===== src/rtl/ex_muldiv_if.sv =====
// Bundle of the EX-stage multiply/divide unit's request, control and result signals.
// The pipeline side (ID/EX latch, hazard unit) drives through the master modport;
// ex_muldiv attaches through the slave modport. dbg_state mirrors the unit's FSM state.
interface ex_muldiv_if #(
    parameter int WIDTH = 32
);
    logic             start;
    logic [1:0]       op;
    logic [WIDTH-1:0] rs_data;
    logic [WIDTH-1:0] rt_data;
    logic             flush;
    logic             wr_hi;
    logic             wr_lo;
    logic [WIDTH-1:0] wdat;
    logic             busy;
    logic             done;
    logic [WIDTH-1:0] hi;
    logic [WIDTH-1:0] lo;
    logic [1:0]       dbg_state;

    modport master (
        output start, op, rs_data, rt_data, flush, wr_hi, wr_lo, wdat,
        input  busy, done, hi, lo, dbg_state
    );

    modport slave (
        input  start, op, rs_data, rt_data, flush, wr_hi, wr_lo, wdat,
        output busy, done, hi, lo, dbg_state
    );
endinterface


===== src/rtl/ex_muldiv.sv =====
// Iterative multiply/divide unit for the EX stage with architectural HI/LO.
// MULT/MULTU use shift-add, DIV/DIVU use restoring division, one bit per CALC cycle;
// FIX applies sign correction and writes HI/LO. MTHI/MTLO writes land only in IDLE.
// Handshake: start is sampled only while busy is low; a request seen while busy is
// dropped, never queued. done pulses for one cycle with HI/LO already holding the
// result. flush aborts an in-flight op (CALC/FIX) without touching HI/LO or pulsing done.
// Optional feature: define MULDIV_EARLY_EXIT_EN to let multiplies leave CALC as soon as
// the remaining multiplier bits are all zero (divide latency is unaffected).
module ex_muldiv #(
    parameter int WIDTH = 32
) (
    input  logic        CLK,
    input  logic        nRST,
    ex_muldiv_if.slave  bus
);
    localparam int CW = $clog2(WIDTH);

    typedef enum logic [1:0] {
        S_IDLE = 2'd0,
        S_CALC = 2'd1,
        S_FIX  = 2'd2
    } state_t;

    state_t           r_state;
    state_t           w_next;
    logic [CW-1:0]    r_cnt;
    logic             r_is_div;
    logic             r_neg_q;    // negate product / quotient
    logic             r_neg_r;    // negate remainder (dividend was negative)
    logic             r_div0;
    logic [WIDTH-1:0] r_a;        // multiplicand magnitude / divisor magnitude
    logic [WIDTH-1:0] r_b;        // multiplier, then product low / dividend, then quotient
    logic [WIDTH-1:0] r_acc;      // product high / partial remainder
    logic [WIDTH-1:0] r_hi;
    logic [WIDTH-1:0] r_lo;
    logic             r_done;

    // Operand decode for the accept edge
    logic             w_signed;
    logic             w_rs_neg;
    logic             w_rt_neg;
    logic [WIDTH-1:0] w_rs_mag;
    logic [WIDTH-1:0] w_rt_mag;

    assign w_signed = ~bus.op[0];
    assign w_rs_neg = w_signed & bus.rs_data[WIDTH-1];
    assign w_rt_neg = w_signed & bus.rt_data[WIDTH-1];
    assign w_rs_mag = w_rs_neg ? -bus.rs_data : bus.rs_data;
    assign w_rt_mag = w_rt_neg ? -bus.rt_data : bus.rt_data;

    // One iteration of the multiply: conditional add, then shift of {acc, b}
    logic [WIDTH:0]   w_sum;
    assign w_sum = r_b[0] ? ({1'b0, r_acc} + {1'b0, r_a}) : {1'b0, r_acc};

    // One iteration of the restoring divide: shift in next dividend bit, trial subtract
    logic [WIDTH:0]   w_shift;
    logic             w_ge;
    logic [WIDTH-1:0] w_diff;
    assign w_shift = {r_acc, r_b[WIDTH-1]};
    assign w_ge    = (w_shift >= {1'b0, r_a});
    assign w_diff  = w_shift[WIDTH-1:0] - r_a;

    // Last CALC iteration detection
    logic             w_last;
    logic [2*WIDTH-1:0] w_prod;
`ifdef MULDIV_EARLY_EXIT_EN
    // r_cnt low multiplier bits remain after this edge's bit is consumed; when
    // they are zero the product only needs r_cnt further right shifts, done in FIX.
    logic [WIDTH-1:0] w_mask;
    assign w_mask = (WIDTH'(1) << r_cnt) - WIDTH'(1);
    assign w_last = (r_cnt == '0) || (!r_is_div && (((r_b >> 1) & w_mask) == '0));
    assign w_prod = {r_acc, r_b} >> r_cnt;
`else
    assign w_last = (r_cnt == '0);
    assign w_prod = {r_acc, r_b};
`endif

    // Sign-corrected results presented in FIX
    logic [2*WIDTH-1:0] w_prod_fix;
    logic [WIDTH-1:0]   w_quot;
    logic [WIDTH-1:0]   w_rem;
    assign w_prod_fix = r_neg_q ? -w_prod : w_prod;
    assign w_quot     = r_div0 ? '1 : (r_neg_q ? -r_b : r_b);
    assign w_rem      = r_neg_r ? -r_acc : r_acc;

    // State register
    always_ff @(posedge CLK or negedge nRST) begin
        if (!nRST) begin
            r_state <= S_IDLE;
        end else begin
            r_state <= w_next;
        end
    end

    // Next-state logic; flush wins over everything outside IDLE
    always_comb begin
        w_next = r_state;
        case (r_state)
            S_IDLE: if (bus.start) w_next = S_CALC;
            S_CALC: begin
                if (bus.flush)   w_next = S_IDLE;
                else if (w_last) w_next = S_FIX;
            end
            S_FIX:  w_next = S_IDLE;
            default: w_next = S_IDLE;
        endcase
    end

    // Datapath, counter, HI/LO and done pulse
    always_ff @(posedge CLK or negedge nRST) begin
        if (!nRST) begin
            r_cnt    <= '0;
            r_is_div <= 1'b0;
            r_neg_q  <= 1'b0;
            r_neg_r  <= 1'b0;
            r_div0   <= 1'b0;
            r_a      <= '0;
            r_b      <= '0;
            r_acc    <= '0;
            r_hi     <= '0;
            r_lo     <= '0;
            r_done   <= 1'b0;
        end else begin
            r_done <= 1'b0;
            case (r_state)
                S_IDLE: begin
                    if (bus.wr_hi) r_hi <= bus.wdat;
                    if (bus.wr_lo) r_lo <= bus.wdat;
                    if (bus.start) begin
                        r_is_div <= bus.op[1];
                        r_neg_q  <= w_rs_neg ^ w_rt_neg;
                        r_neg_r  <= w_rs_neg;
                        r_div0   <= bus.op[1] && (bus.rt_data == '0);
                        r_a      <= bus.op[1] ? w_rt_mag : w_rs_mag;
                        r_b      <= bus.op[1] ? w_rs_mag : w_rt_mag;
                        r_acc    <= '0;
                        r_cnt    <= CW'(WIDTH - 1);
                    end
                end
                S_CALC: begin
                    if (!bus.flush) begin
                        if (r_is_div) begin
                            r_acc <= w_ge ? w_diff : w_shift[WIDTH-1:0];
                            r_b   <= {r_b[WIDTH-2:0], w_ge};
                        end else begin
                            r_acc <= w_sum[WIDTH:1];
                            r_b   <= {w_sum[0], r_b[WIDTH-1:1]};
                        end
                        if (!w_last) r_cnt <= r_cnt - 1'b1;
                    end
                end
                S_FIX: begin
                    if (!bus.flush) begin
                        if (r_is_div) begin
                            r_hi <= w_rem;
                            r_lo <= w_quot;
                        end else begin
                            r_hi <= w_prod_fix[2*WIDTH-1:WIDTH];
                            r_lo <= w_prod_fix[WIDTH-1:0];
                        end
                        r_done <= 1'b1;
                    end
                end
                default: ;
            endcase
        end
    end

    assign bus.busy      = (r_state != S_IDLE);
    assign bus.done      = r_done;
    assign bus.hi        = r_hi;
    assign bus.lo        = r_lo;
    assign bus.dbg_state = r_state;
endmodule


===== src/flat_wrapper.sv =====
// flat-port wrapper written by rule: the top's interface ports become plain ports
module ex_muldiv_flat 
#(
    parameter int WIDTH = 32
)
  (CLK, nRST, bus_start, bus_op, bus_rs_data, bus_rt_data, bus_flush, bus_wr_hi, bus_wr_lo, bus_wdat, bus_busy, bus_done, bus_hi, bus_lo, bus_dbg_state);
  ex_muldiv_if #(.WIDTH(WIDTH)) bus_i ();
  input  logic CLK;
  input  logic nRST;
  input wire logic [$bits(bus_i.start)-1:0] bus_start;
  input wire logic [$bits(bus_i.op)-1:0] bus_op;
  input wire logic [$bits(bus_i.rs_data)-1:0] bus_rs_data;
  input wire logic [$bits(bus_i.rt_data)-1:0] bus_rt_data;
  input wire logic [$bits(bus_i.flush)-1:0] bus_flush;
  input wire logic [$bits(bus_i.wr_hi)-1:0] bus_wr_hi;
  input wire logic [$bits(bus_i.wr_lo)-1:0] bus_wr_lo;
  input wire logic [$bits(bus_i.wdat)-1:0] bus_wdat;
  output wire logic [$bits(bus_i.busy)-1:0] bus_busy;
  output wire logic [$bits(bus_i.done)-1:0] bus_done;
  output wire logic [$bits(bus_i.hi)-1:0] bus_hi;
  output wire logic [$bits(bus_i.lo)-1:0] bus_lo;
  output wire logic [$bits(bus_i.dbg_state)-1:0] bus_dbg_state;
  assign bus_i.start = bus_start;
  assign bus_i.op = bus_op;
  assign bus_i.rs_data = bus_rs_data;
  assign bus_i.rt_data = bus_rt_data;
  assign bus_i.flush = bus_flush;
  assign bus_i.wr_hi = bus_wr_hi;
  assign bus_i.wr_lo = bus_wr_lo;
  assign bus_i.wdat = bus_wdat;
  assign bus_busy = bus_i.busy;
  assign bus_done = bus_i.done;
  assign bus_hi = bus_i.hi;
  assign bus_lo = bus_i.lo;
  assign bus_dbg_state = bus_i.dbg_state;
  ex_muldiv #(.WIDTH(WIDTH)) u_core (.CLK(CLK), .nRST(nRST), .bus(bus_i));
endmodule

===== config.mk =====
export PLATFORM = asap7
export DESIGN_NAME = ex_muldiv_flat
export DESIGN_NICKNAME = d
export VERILOG_FILES = /design/src/rtl/ex_muldiv_if.sv /design/src/rtl/ex_muldiv.sv /design/src/flat_wrapper.sv
export SDC_FILE = /design/constraint.sdc
export NUM_CORES = 1
export LEC_CHECK = 0
export BUFFER_PORTS_ARGS = -buffer_cell BUFx3_ASAP7_75t_R
export CAP_MARGIN = 20
export CORE_MARGIN = 1
export CORE_UTILIZATION = 45
export CORNER = TC
export DETAILED_ROUTE_END_ITERATION = 10
export PLACE_DENSITY_LB_ADDON = 0.2
export SYNTH_ARGS = -nofsm -noshare
export SYNTH_HDL_FRONTEND = slang
export SYNTH_SLANG_ARGS = --single-unit

===== constraint.sdc =====
# times in ps, capacitances in fF
create_clock -name CLK -period 910 [get_ports CLK]
set_input_delay 91 -clock CLK [delete_from_list [all_inputs] [get_ports CLK]]
set_output_delay 91 -clock CLK [all_outputs]
set_load 2 [all_outputs]

==> results of run 1 <==
metrics by stage:
step	std cells	power [mW]	hold WS (ps)	setup WS, ps
floorplan	2383	1.66	53.5	449
global placement	2577	1.85	55.6	344
detailed placement	2579	1.85	57.2	334
global route	2610	2.19	26.1	312
finish	2610	2.13	30.8	326
CTS	2610	2.11	29.1	330
sequential cells by signal, summed over array words and instances (netlist names):
register and cells:
u_core.bus.hi 32, u_core.bus.lo 32, u_core.r_a 32, u_core.r_neg_r 1
u_core.r_neg_q 1, u_core.r_div0 1, u_core.r_acc 32, u_core.r_cnt 5
u_core.r_b 32, u_core.bus.dbg_state 2, u_core.r_is_div 1, u_core.bus.done 1
power groups by stage:
| stage | combinational, mW | clock (mW) | sequential, mW |
|---|---|---|---|
| floorplan | 1.32 | 0 | 0.339 |
| finish | 1.41 | 0.255 | 0.457 |
| global placement | 1.39 | 0 | 0.456 |
| CTS | 1.40 | 0.257 | 0.454 |
| global route | 1.46 | 0.265 | 0.464 |
| detailed placement | 1.39 | 0 | 0.458 |
routing by layer:
metal	vias up	global-route usage	wire length, um
M1	7967	-	-
M2	12635	0.320	3000
M3	1752	0.268	3920
M4	140	0.0453	1050
M5	4	0.0248	161
M6	0	0	0
M7	-	0	0
worst max-delay path: stages (launching register included):
cell and delay (ps):
DFFASRHQNx1 100, INVx1 59, AO22x1 41, AO32x1 35, AO211x2 33, AO221x1 28, AOI21x1 18, OAI21x1 122
OA31x2 61, XNOR2x2 35, AO222x2 40
cells in the final DEF, fill, tap and decap left out, drive strengths merged, types with 3 or more instances in the layout:
cell / n
AOI21: 42
OA22: 10
AO22: 10
TIEHI: 172
OR3: 84
NOR2: 55
AO31: 5
NAND2: 132
AO21: 233
AO211: 6
AO32: 23
AND4: 36
AND2: 144
NOR3: 7
AND3: 92
AOI211: 10
CKINVDC: 8
OA31: 6
AO221: 46
INV: 196
OAI21: 29
MAJ: 37
AOI22: 7
AO222: 14
OA211: 138
OR2: 55
NAND3: 7
OA21: 122
BUF: 206
OR4: 11
AND5: 18
XNOR2: 222
DFFASRHQN: 172
XOR2: 59
OR5: 4
OAI22: 3
logic make-up (layout without fill, tap and decap cells):
group,count (synthesis),in the layout,synth area share
AOI/OAI and AO/OA,709,709,0.289
xor gates and xnor gates,281,281,0.164
and+or+nand+nor,645,645,0.214
adders and majority gates,39,39,0.0191
other,1,172,0.000158
buffers and inverters,365,410,0.0776
DFF,172,172,0.236
worst max path at each step:
stage                                             from                            to  slack, ps  depth (start not counted)
after CTS                 u_core.r_acc[10]$_DFFE_PN0P_  u_core.r_acc[30]$_DFFE_PN0P_        330                         10
after global routing      u_core.r_acc[10]$_DFFE_PN0P_  u_core.r_acc[30]$_DFFE_PN0P_        312                         10
after detailed placement  u_core.r_acc[10]$_DFFE_PN0P_  u_core.r_acc[30]$_DFFE_PN0P_        334                         10
after global placement    u_core.r_acc[10]$_DFFE_PN0P_  u_core.r_acc[30]$_DFFE_PN0P_        344                         10
final                     u_core.r_acc[10]$_DFFE_PN0P_  u_core.r_acc[30]$_DFFE_PN0P_        326                         10
after floorplan            u_core.r_acc[0]$_DFFE_PN0P_  u_core.r_acc[15]$_DFFE_PN0P_        449                         13
area by class of cell:
class	count	area (um^2)	share of cell area
multi-input cells	1674	189	0.629
flip-flops and latches	172	65.2	0.216
repair buffers	187	16.6	0.0552
inverters	192	8.43	0.0280
tie cells	172	7.52	0.0250
clock buffers	19	5.69	0.0189
well taps	182	5.31	0.0176
clock inverters	12	3.03	0.0101
==> impl_metrics.env, run 1 <==
export IMPL_cts_sinks=172
export IMPL_cp_max_fo=31
export IMPL_period_needed_ps=584
export IMPL_place_congestion=0.633
export IMPL_design_portCount=172
export IMPL_post_dp_cell_area_um2=293
export IMPL_seq_power_share=0.215
export IMPL_cap_violations=0
export IMPL_dieWidth_um=26.8
export IMPL_drcViolationCount=0
export IMPL_r2r_start="u_core.r_acc[10]$_DFFE_PN0P_"
export IMPL_synth_top_area_frac=0.236
export IMPL_power_density_nw_per_um2=7050
export IMPL_r2r_cells=10
export IMPL_fin_util=0.496
export IMPL_p_int_mw=1.19
export IMPL_ys_ff_latch=172
export IMPL_arrival_ps=661
export IMPL_n_antenna_cell=0
export IMPL_first_global_vias=19280
export IMPL_synth_distinct_cells=50
export IMPL_cts_hold_repair_buffers=0
export IMPL_r2r_setup_slack_ps=326
export IMPL_ant_nets=0
export IMPL_grt_max_degree=86
export IMPL_wl_um=8140
export IMPL_yosysSeqAreaShare=0.236
export IMPL_slew_violations=0
export IMPL_yosys_warnings=1
export IMPL_synth_area_leaders="DFFASRHQNx1, XNOR2x2, AO21x1"
export IMPL_hp_class="in -> async"
export IMPL_critPathKind="reg -> reg"
export IMPL_rsz0062_at_grt="no"
export IMPL_fin_setup_tns_ps=0
export IMPL_fillers=3199
export IMPL_worst_pin_slew_ps=271
export IMPL_fmax_mhz=1710
export IMPL_yosys_area_top_type="DFFASRHQNx1"
export IMPL_viasPerCell=8.62
export IMPL_cts_setup_buffers=0
export IMPL_fin_crit_sh=0.642
export IMPL_rows=91
export IMPL_synthFlopType="DFFASRHQNx1"
export IMPL_die_h_um=26.8
export IMPL_slew_headroom=0.154
export IMPL_dpl_hpwl_um=6260
export IMPL_area_growth_pct=9.10
export IMPL_stdcell_area_um2=301
export IMPL_netlist_instances=2212
export IMPL_cts_root_buf="BUFx8"
export IMPL_hold_violations=0
export IMPL_grt_overflow_total=0
export IMPL_synth_common_cells="AO21x1, XNOR2x2, INVx1, DFFASRHQNx1, BUFx2"
export IMPL_p_sw_mw=0.935
export IMPL_skew_ps=12.9
export IMPL_required_ps=987
export IMPL_worstReg2RegEnd="u_core.r_acc[30]$_DFFE_PN0P_"
export IMPL_cts_path_max_buffers=2
export IMPL_startpoint_type="flop"
export IMPL_start_util=0.454
export IMPL_combPwrFrac=0.665
export IMPL_port_buffer_count=171
export IMPL_ir_worst_vdd_uv=2220
export IMPL_cts_htree_levels=4
export IMPL_final_nets=2522
export IMPL_leakagePower_nw=227
export IMPL_power_share_clock=0.120
export IMPL_grt_pass1_wl_um=11700
export IMPL_ctsResizeCount=0
export IMPL_drive_above_1_share=0.424
export IMPL_track_usage=0.135
export IMPL_synth_area_um2=276
export IMPL_cts_tree="built"
export IMPL_status="finished, final reports clean"
export IMPL_first_pass_iters=7
export IMPL_synth_async_reset_ratio=1.00
export IMPL_synthMostInstantiatedCell="AO21x1"
export IMPL_synth_avg_cell_area_um2=0.125
export IMPL_drtIter0Drc=602
export IMPL_cts_buffers=17
export IMPL_crit_path_end_kind="flop"
export IMPL_dieArea_um2=717
export IMPL_setup_viol=0
export IMPL_vias=22498
export IMPL_clk_pin_slew_ps=15
export IMPL_swShare=0.440
export IMPL_core_um2=608
export IMPL_routedWlPerCell_um=3.12
export IMPL_clk_latency_ps=89
(Power assumes the default switching activity.)
==> inputs of run 2 (changes only) <==
==> constraint.sdc (replaced) <==
# times in ps, capacitances in fF
create_clock -name CLK -period 540 [get_ports CLK]
set_input_delay 54 -clock CLK [delete_from_list [all_inputs] [get_ports CLK]]
set_output_delay 54 -clock CLK [all_outputs]
set_load 2 [all_outputs]
==> run 2 against run 1 <==
Net effect: combinational power is 79% higher; register-to-register slack worse by 270 ps; critical path depth stayed put; sequential power is 47% higher; non-clock buffer count is 65 higher; worst setup slack worse by 270 ps; critical path type unchanged; critical endpoint is now u_core.r_acc[28]$_DFFE_PN0P_; largest power group unchanged.
==> impl_metrics.env, run 2 (synthesis results as in run 1) <==
export IMPL_r2r_cells=10
export IMPL_first_pass_iters=6
export IMPL_rows=91
export IMPL_place_congestion=0.645
export IMPL_drcViolationCount=0
export IMPL_cts_htree_levels=4
export IMPL_hp_class="in -> reg"
export IMPL_mostFrequentLayoutCell="BUFx3"
export IMPL_crit_path_start="u_core.r_acc[1]$_DFFE_PN0P_"
export IMPL_fin_util=0.506
export IMPL_power_share_clock=0.123
export IMPL_p_int_mw=2.05
export IMPL_design_portCount=172
export IMPL_combPwrFrac=0.693
export IMPL_ctsResizeCount=0
export IMPL_dieArea_um2=717
export IMPL_slew_headroom=0.295
export IMPL_final_nets=2587
export IMPL_slew_violations=0
export IMPL_cts_tree="built"
export IMPL_final_cell_mix="BUFx3, AO21x1, XNOR2x2"
export IMPL_cts_sinks=172
export IMPL_worstReg2RegEnd="u_core.r_acc[28]$_DFFE_PN0P_"
export IMPL_area_growth_pct=11.4
export IMPL_top_usage_layer="M2"
export IMPL_status="finished, final reports clean"
export IMPL_power_density_nw_per_um2=11900
export IMPL_r2r_setup_slack_ps=59
export IMPL_m2_usage=0.324
export IMPL_dieWidth_um=26.8
export IMPL_first_global_vias=19625
export IMPL_track_usage=0.135
export IMPL_grt_pass1_wl_um=11800
export IMPL_clk_pin_slew_ps=16
export IMPL_r2r_start="u_core.r_acc[1]$_DFFE_PN0P_"
export IMPL_port_buffer_count=171
export IMPL_core_um2=608
export IMPL_drtIter0Drc=621
export IMPL_hp_start="bus_wdat[15]"
export IMPL_die_h_um=26.8
export IMPL_ant_nets=0
export IMPL_crit_path_end_kind="flop"
export IMPL_rsz0062_at_grt="no"
export IMPL_critPathKind="reg -> reg"
export IMPL_arrival_ps=545
export IMPL_dpl_hpwl_um=6380
export IMPL_hold_depth=3
export IMPL_cts_path_max_buffers=2
export IMPL_total_power_mw=3.65
export IMPL_seq_power_share=0.183
export IMPL_cts_buffers=17
export IMPL_wl_um=8180
export IMPL_fmax_mhz=2080
export IMPL_cts_root_buf="BUFx8"
export IMPL_p_sw_mw=1.60
export IMPL_use_m4=0.0334
export IMPL_hold_violations=0
export IMPL_routedWlPerCell_um=3.06
export IMPL_drive_above_1_share=0.439
export IMPL_ir_worst_vdd_uv=3420
export IMPL_n_antenna_cell=0
export IMPL_grt_m3_usage=0.274
export IMPL_start_util=0.454
export IMPL_vias=22973
export IMPL_grt_max_degree=82
export IMPL_cp_max_fo=11
export IMPL_fin_setup_tns_ps=0
export IMPL_swShare=0.438
export IMPL_worst_pin_slew_ps=226
export IMPL_startpoint_type="flop"
export IMPL_skew_ps=10.5
export IMPL_setup_viol=0
export IMPL_fin_crit_sh=0.891
export IMPL_viasPerCell=8.58
export IMPL_holdPathEnd="u_core.bus.hi[15]$_DFFE_PN0P_"
export IMPL_leakagePower_nw=236
export IMPL_grt_overflow_total=0
export IMPL_clk_latency_ps=87
export IMPL_required_ps=604
export IMPL_period_needed_ps=481
export IMPL_cap_violations=0
-- run 2: metrics by stage --
stage                     instances  hold WS [ps]  setup WS [ps]  area (um^2)
after floorplan                2383          32.8           78.8          284
after global placement         2636          57.2           64.9          297
after detailed placement       2637          57.1           63.3          298
after CTS                      2675          1.22           60.6          308
after global routing           2676          2.35           45.4          308
final                          2676          7.82           59.1          308
-- run 2: repair_timing --
item	CTS	global route
setup buffers	0	0
hold buffers	6	0
setup endpoints to repair	0	0
endpoints found under the hold margin	49	0
-- run 2: worst max-delay path by stage --
stage / endpoint / slack [ps] / cells past startpoint
CTS: u_core.r_acc[24]$_DFFE_PN0P_ / 61 / 12
floorplan: u_core.r_acc[15]$_DFFE_PN0P_ / 79 / 13
global route: u_core.r_acc[30]$_DFFE_PN0P_ / 45 / 11
detailed placement: u_core.r_acc[24]$_DFFE_PN0P_ / 63 / 12
finish: u_core.r_acc[28]$_DFFE_PN0P_ / 59 / 10
global placement: u_core.r_acc[24]$_DFFE_PN0P_ / 65 / 12
-- run 2: final cells by class --
type                            instances  area, um^2
Clock buffer                           17        5.31
Clock inverter                         15        4.11
Fill cell                            3218         300
Inverter                              192        8.43
Multi-Input combinational cell       1674         189
Sequential cell                       172        65.2
Tap cell                              182        5.31
Tie cell                              172        7.52
Timing Repair Buffer                  252        22.3
-- run 2: routing by layer --
layer  vias to the layer above  part of all wire  routed length, um
M3                        1718              0.49               4010
M1                        8099                 -                  -
M5                           2             0.024                197
M6                           2                 0                  0
M7                           -                 0                  0
M4                         169              0.12                973
M2                       12983              0.37               3000
-- run 2: worst max-delay path: stages (launching register included) --
cell         delay (ps)
DFFASRHQNx1         102
OA211x2              65
OR3x1                40
OA211x2              44
OA21x2               35
OAI21x1              30
AO31x2               30
XNOR2x2              35
AND2x2               20
XNOR2x2              29
AO221x1              27
-- run 2: power by group through the flow --
stage / Combinational, mW / Sequential [mW] / Clock (mW)
after floorplan: 2.22 / 0.571 / 0
after global placement: 2.49 / 0.671 / 0
after detailed placement: 2.50 / 0.674 / 0
after CTS: 2.50 / 0.666 / 0.455
after global routing: 2.61 / 0.678 / 0.467
final: 2.53 / 0.670 / 0.451
==> inputs of run 3 (changes only) <==
==> constraint.sdc (replaced) <==
# times in ps, capacitances in fF
create_clock -name CLK -period 390 [get_ports CLK]
set_input_delay 39 -clock CLK [delete_from_list [all_inputs] [get_ports CLK]]
set_output_delay 39 -clock CLK [all_outputs]
set_load 2 [all_outputs]
==> run 3 against run 2 <==
Net effect: the flow now finishes with violations (negative setup slack); critical path depth grew 2; total power rose by 65%; clock skew is 0.21 ps lower; die area unchanged; core utilization increased by 6.5 points; via count is 8.2% higher; worst hold slack improved by 0.91 ps; first-iteration DRC count down 0.32%; non-clock buffer count increased by 395.
==> impl_metrics.env, run 3 (synthesis results as in run 1) <==
export IMPL_fin_crit_sh=1.13
export IMPL_drcViolationCount=0
export IMPL_fmax_mhz=2260
export IMPL_detailroute_wirelength_m3_um=4350
export IMPL_swShare=0.408
export IMPL_drive_above_1_share=0.524
export IMPL_power_share_clock=0.105
export IMPL_leakagePower_nw=299
export IMPL_routedWlPerCell_um=2.87
export IMPL_slew_headroom=0.380
export IMPL_area_growth_pct=25.8
export IMPL_cp_max_fo=4
export IMPL_skew_ps=10.3
export IMPL_startpoint_type="flop"
export IMPL_p_int_mw=3.56
export IMPL_dieWidth_um=26.8
export IMPL_grt_pass1_wl_um=12700
export IMPL_hold_ws_ps=8.73
export IMPL_cp_cell_sequence="INVx1 -> AND2x2 -> FAx1 -> MAJx2 -> OA211x2 -> OA211x2 -> OA31x2 -> OA21x2 -> OA211x2 -> OA31x2 -> XNOR2x2 -> AO222x2"
export IMPL_ir_worst_vdd_uv=7290
export IMPL_cts_buffers=17
export IMPL_combPwrFrac=0.763
export IMPL_start_util=0.454
export IMPL_cts_root_buf="BUFx8"
export IMPL_cts_sinks=172
export IMPL_cts_htree_levels=4
export IMPL_rsz0062_at_grt="yes"
export IMPL_ant_nets=0
export IMPL_grt_overflow_total=0
export IMPL_first_pass_iters=5
export IMPL_wl_um=8800
export IMPL_seq_power_share=0.131
export IMPL_dieArea_um2=717
export IMPL_arrival_ps=519
export IMPL_required_ps=467
export IMPL_clk_latency_ps=87
export IMPL_vias=24848
export IMPL_clk_pin_slew_ps=16
export IMPL_dpl_hpwl_um=6990
export IMPL_drtIter0Drc=619
export IMPL_hp_class="in -> async"
export IMPL_hold_violations=0
export IMPL_crit_path_end_kind="flop"
export IMPL_setup_viol=46
export IMPL_worst_pin_slew_ps=199
export IMPL_port_buffer_count=171
export IMPL_period_needed_ps=443
export IMPL_status="finished, violations left"
export IMPL_first_global_vias=21458
export IMPL_power_density_nw_per_um2=17300
export IMPL_final_nets=2982
export IMPL_viasPerCell=8.09
export IMPL_place_congestion=0.641
export IMPL_design_portCount=172
export IMPL_cap_violations=0
export IMPL_mostFrequentLayoutCell="BUFx3"
export IMPL_critPathKind="reg -> reg"
export IMPL_final_cell_mix="BUFx3, AO21x1, XNOR2x2"
export IMPL_cts_path_max_buffers=2
export IMPL_fillers=3217
export IMPL_track_usage=0.146
export IMPL_crit_top_cell="OA211x2"
export IMPL_n_antenna_cell=0
export IMPL_die_h_um=26.8
export IMPL_core_um2=608
export IMPL_total_power_mw=6.01
export IMPL_cts_tree="built"
export IMPL_m4_length_um=1140
export IMPL_violations="negative setup slack"
export IMPL_critPathMaxStageDelay_ps=72
export IMPL_fin_ws_ps=-52.6
export IMPL_grt_max_degree=79
export IMPL_drt_m2_wl_um=3100
export IMPL_p_sw_mw=2.45
export IMPL_slew_violations=0
export IMPL_rows=91
export IMPL_cp_slowest_cell="DFFASRHQNx1"
## run 3: path summary, 6_finish.rpt
check / startpoint / endpoint / slack [ps] / cells after the start
setup / recovery: u_core.r_a[0]$_DFFE_PN0P_ / u_core.r_acc[30]$_DFFE_PN0P_ / -53 / 12
hold / removal: nRST / u_core.r_b[15]$_DFFE_PN0P_ / 9 / 4
setup reg to reg: u_core.r_a[0]$_DFFE_PN0P_ / u_core.r_acc[30]$_DFFE_PN0P_ / -53 / 12
hold reg to reg: u_core.bus.lo[27]$_DFFE_PN0P_ / u_core.bus.lo[27]$_DFFE_PN0P_ / 57 / 1
max in group asynchronous: nRST / u_core.r_a[6]$_DFFE_PN0P_ / 282 / 4
min in group CLK: bus_wdat[31] / u_core.bus.hi[31]$_DFFE_PN0P_ / 9 / 5
## run 3: metrics by stage
step / setup slack [ps] / cells / util / setup TNS, ps / instance area, um^2
floorplan: -68.4 / 2383 / - / -1077 / 285
global placement: -41.0 / 2949 / 0.539 / -1199 / 328
detailed placement: -45.6 / 2949 / 0.539 / -1409 / 328
CTS: -46.4 / 3048 / 0.567 / -1013 / 344
global route: -59.6 / 3071 / 0.571 / -1745 / 347
finish: -52.6 / 3071 / 0.571 / -1458 / 347
## run 3: repair_timing
action                                  4_1_cts  5_1_grt
setup buffers                                44       21
endpoints found under the hold margin        59        7
pin swaps                                    88       63
gates cloned                                  3        0
hold buffers                                 22        6
endpoints found under the setup margin       45       55
resized for setup                            44       20
## run 3: cell type report
cell class / instances / area, um^2 / area share
inverter: 192 / 8.51 / 0.0245
multi-input combinational: 1674 / 192 / 0.553
clock buffer: 18 / 5.51 / 0.0159
timing repair buffer: 647 / 59.9 / 0.172
sequential: 172 / 65.2 / 0.188
tap: 182 / 5.31 / 0.0153
clock inverter: 14 / 3.19 / 0.00919
tie: 172 / 7.52 / 0.0217
## run 3: power groups by stage
stage / clock network [mW] / logic (mW) / registers (mW)
2_1_floorplan: 0 / 3.13 / 0.792
3_3_place_gp: 0 / 4.22 / 0.797
3_5_place_dp: 0 / 4.24 / 0.801
4_1_cts: 0.634 / 4.47 / 0.788
5_1_grt: 0.651 / 4.71 / 0.797
6_report: 0.632 / 4.59 / 0.790
## run 3: worst max-delay path, delay by kind of cell (launching register included)
family,cells,cell delay [ps]
adder cells (fa/ha/maj),2,59
AND/OR/NAND/NOR,1,25
buffers and inverters,1,21
XOR/XNOR,1,26
flip-flops,1,72
AO/OA/AOI/OAI,7,232
## run 3: metal layers
metal,share of wire,vias up,global-route usage
M1,-,8885,-
M2,0.35,13888,0.345
M3,0.49,1909,0.300
M4,0.13,162,0.0361
M5,0.024,2,0.0266
M6,0,2,0
M7,0.00091,-,0.00126
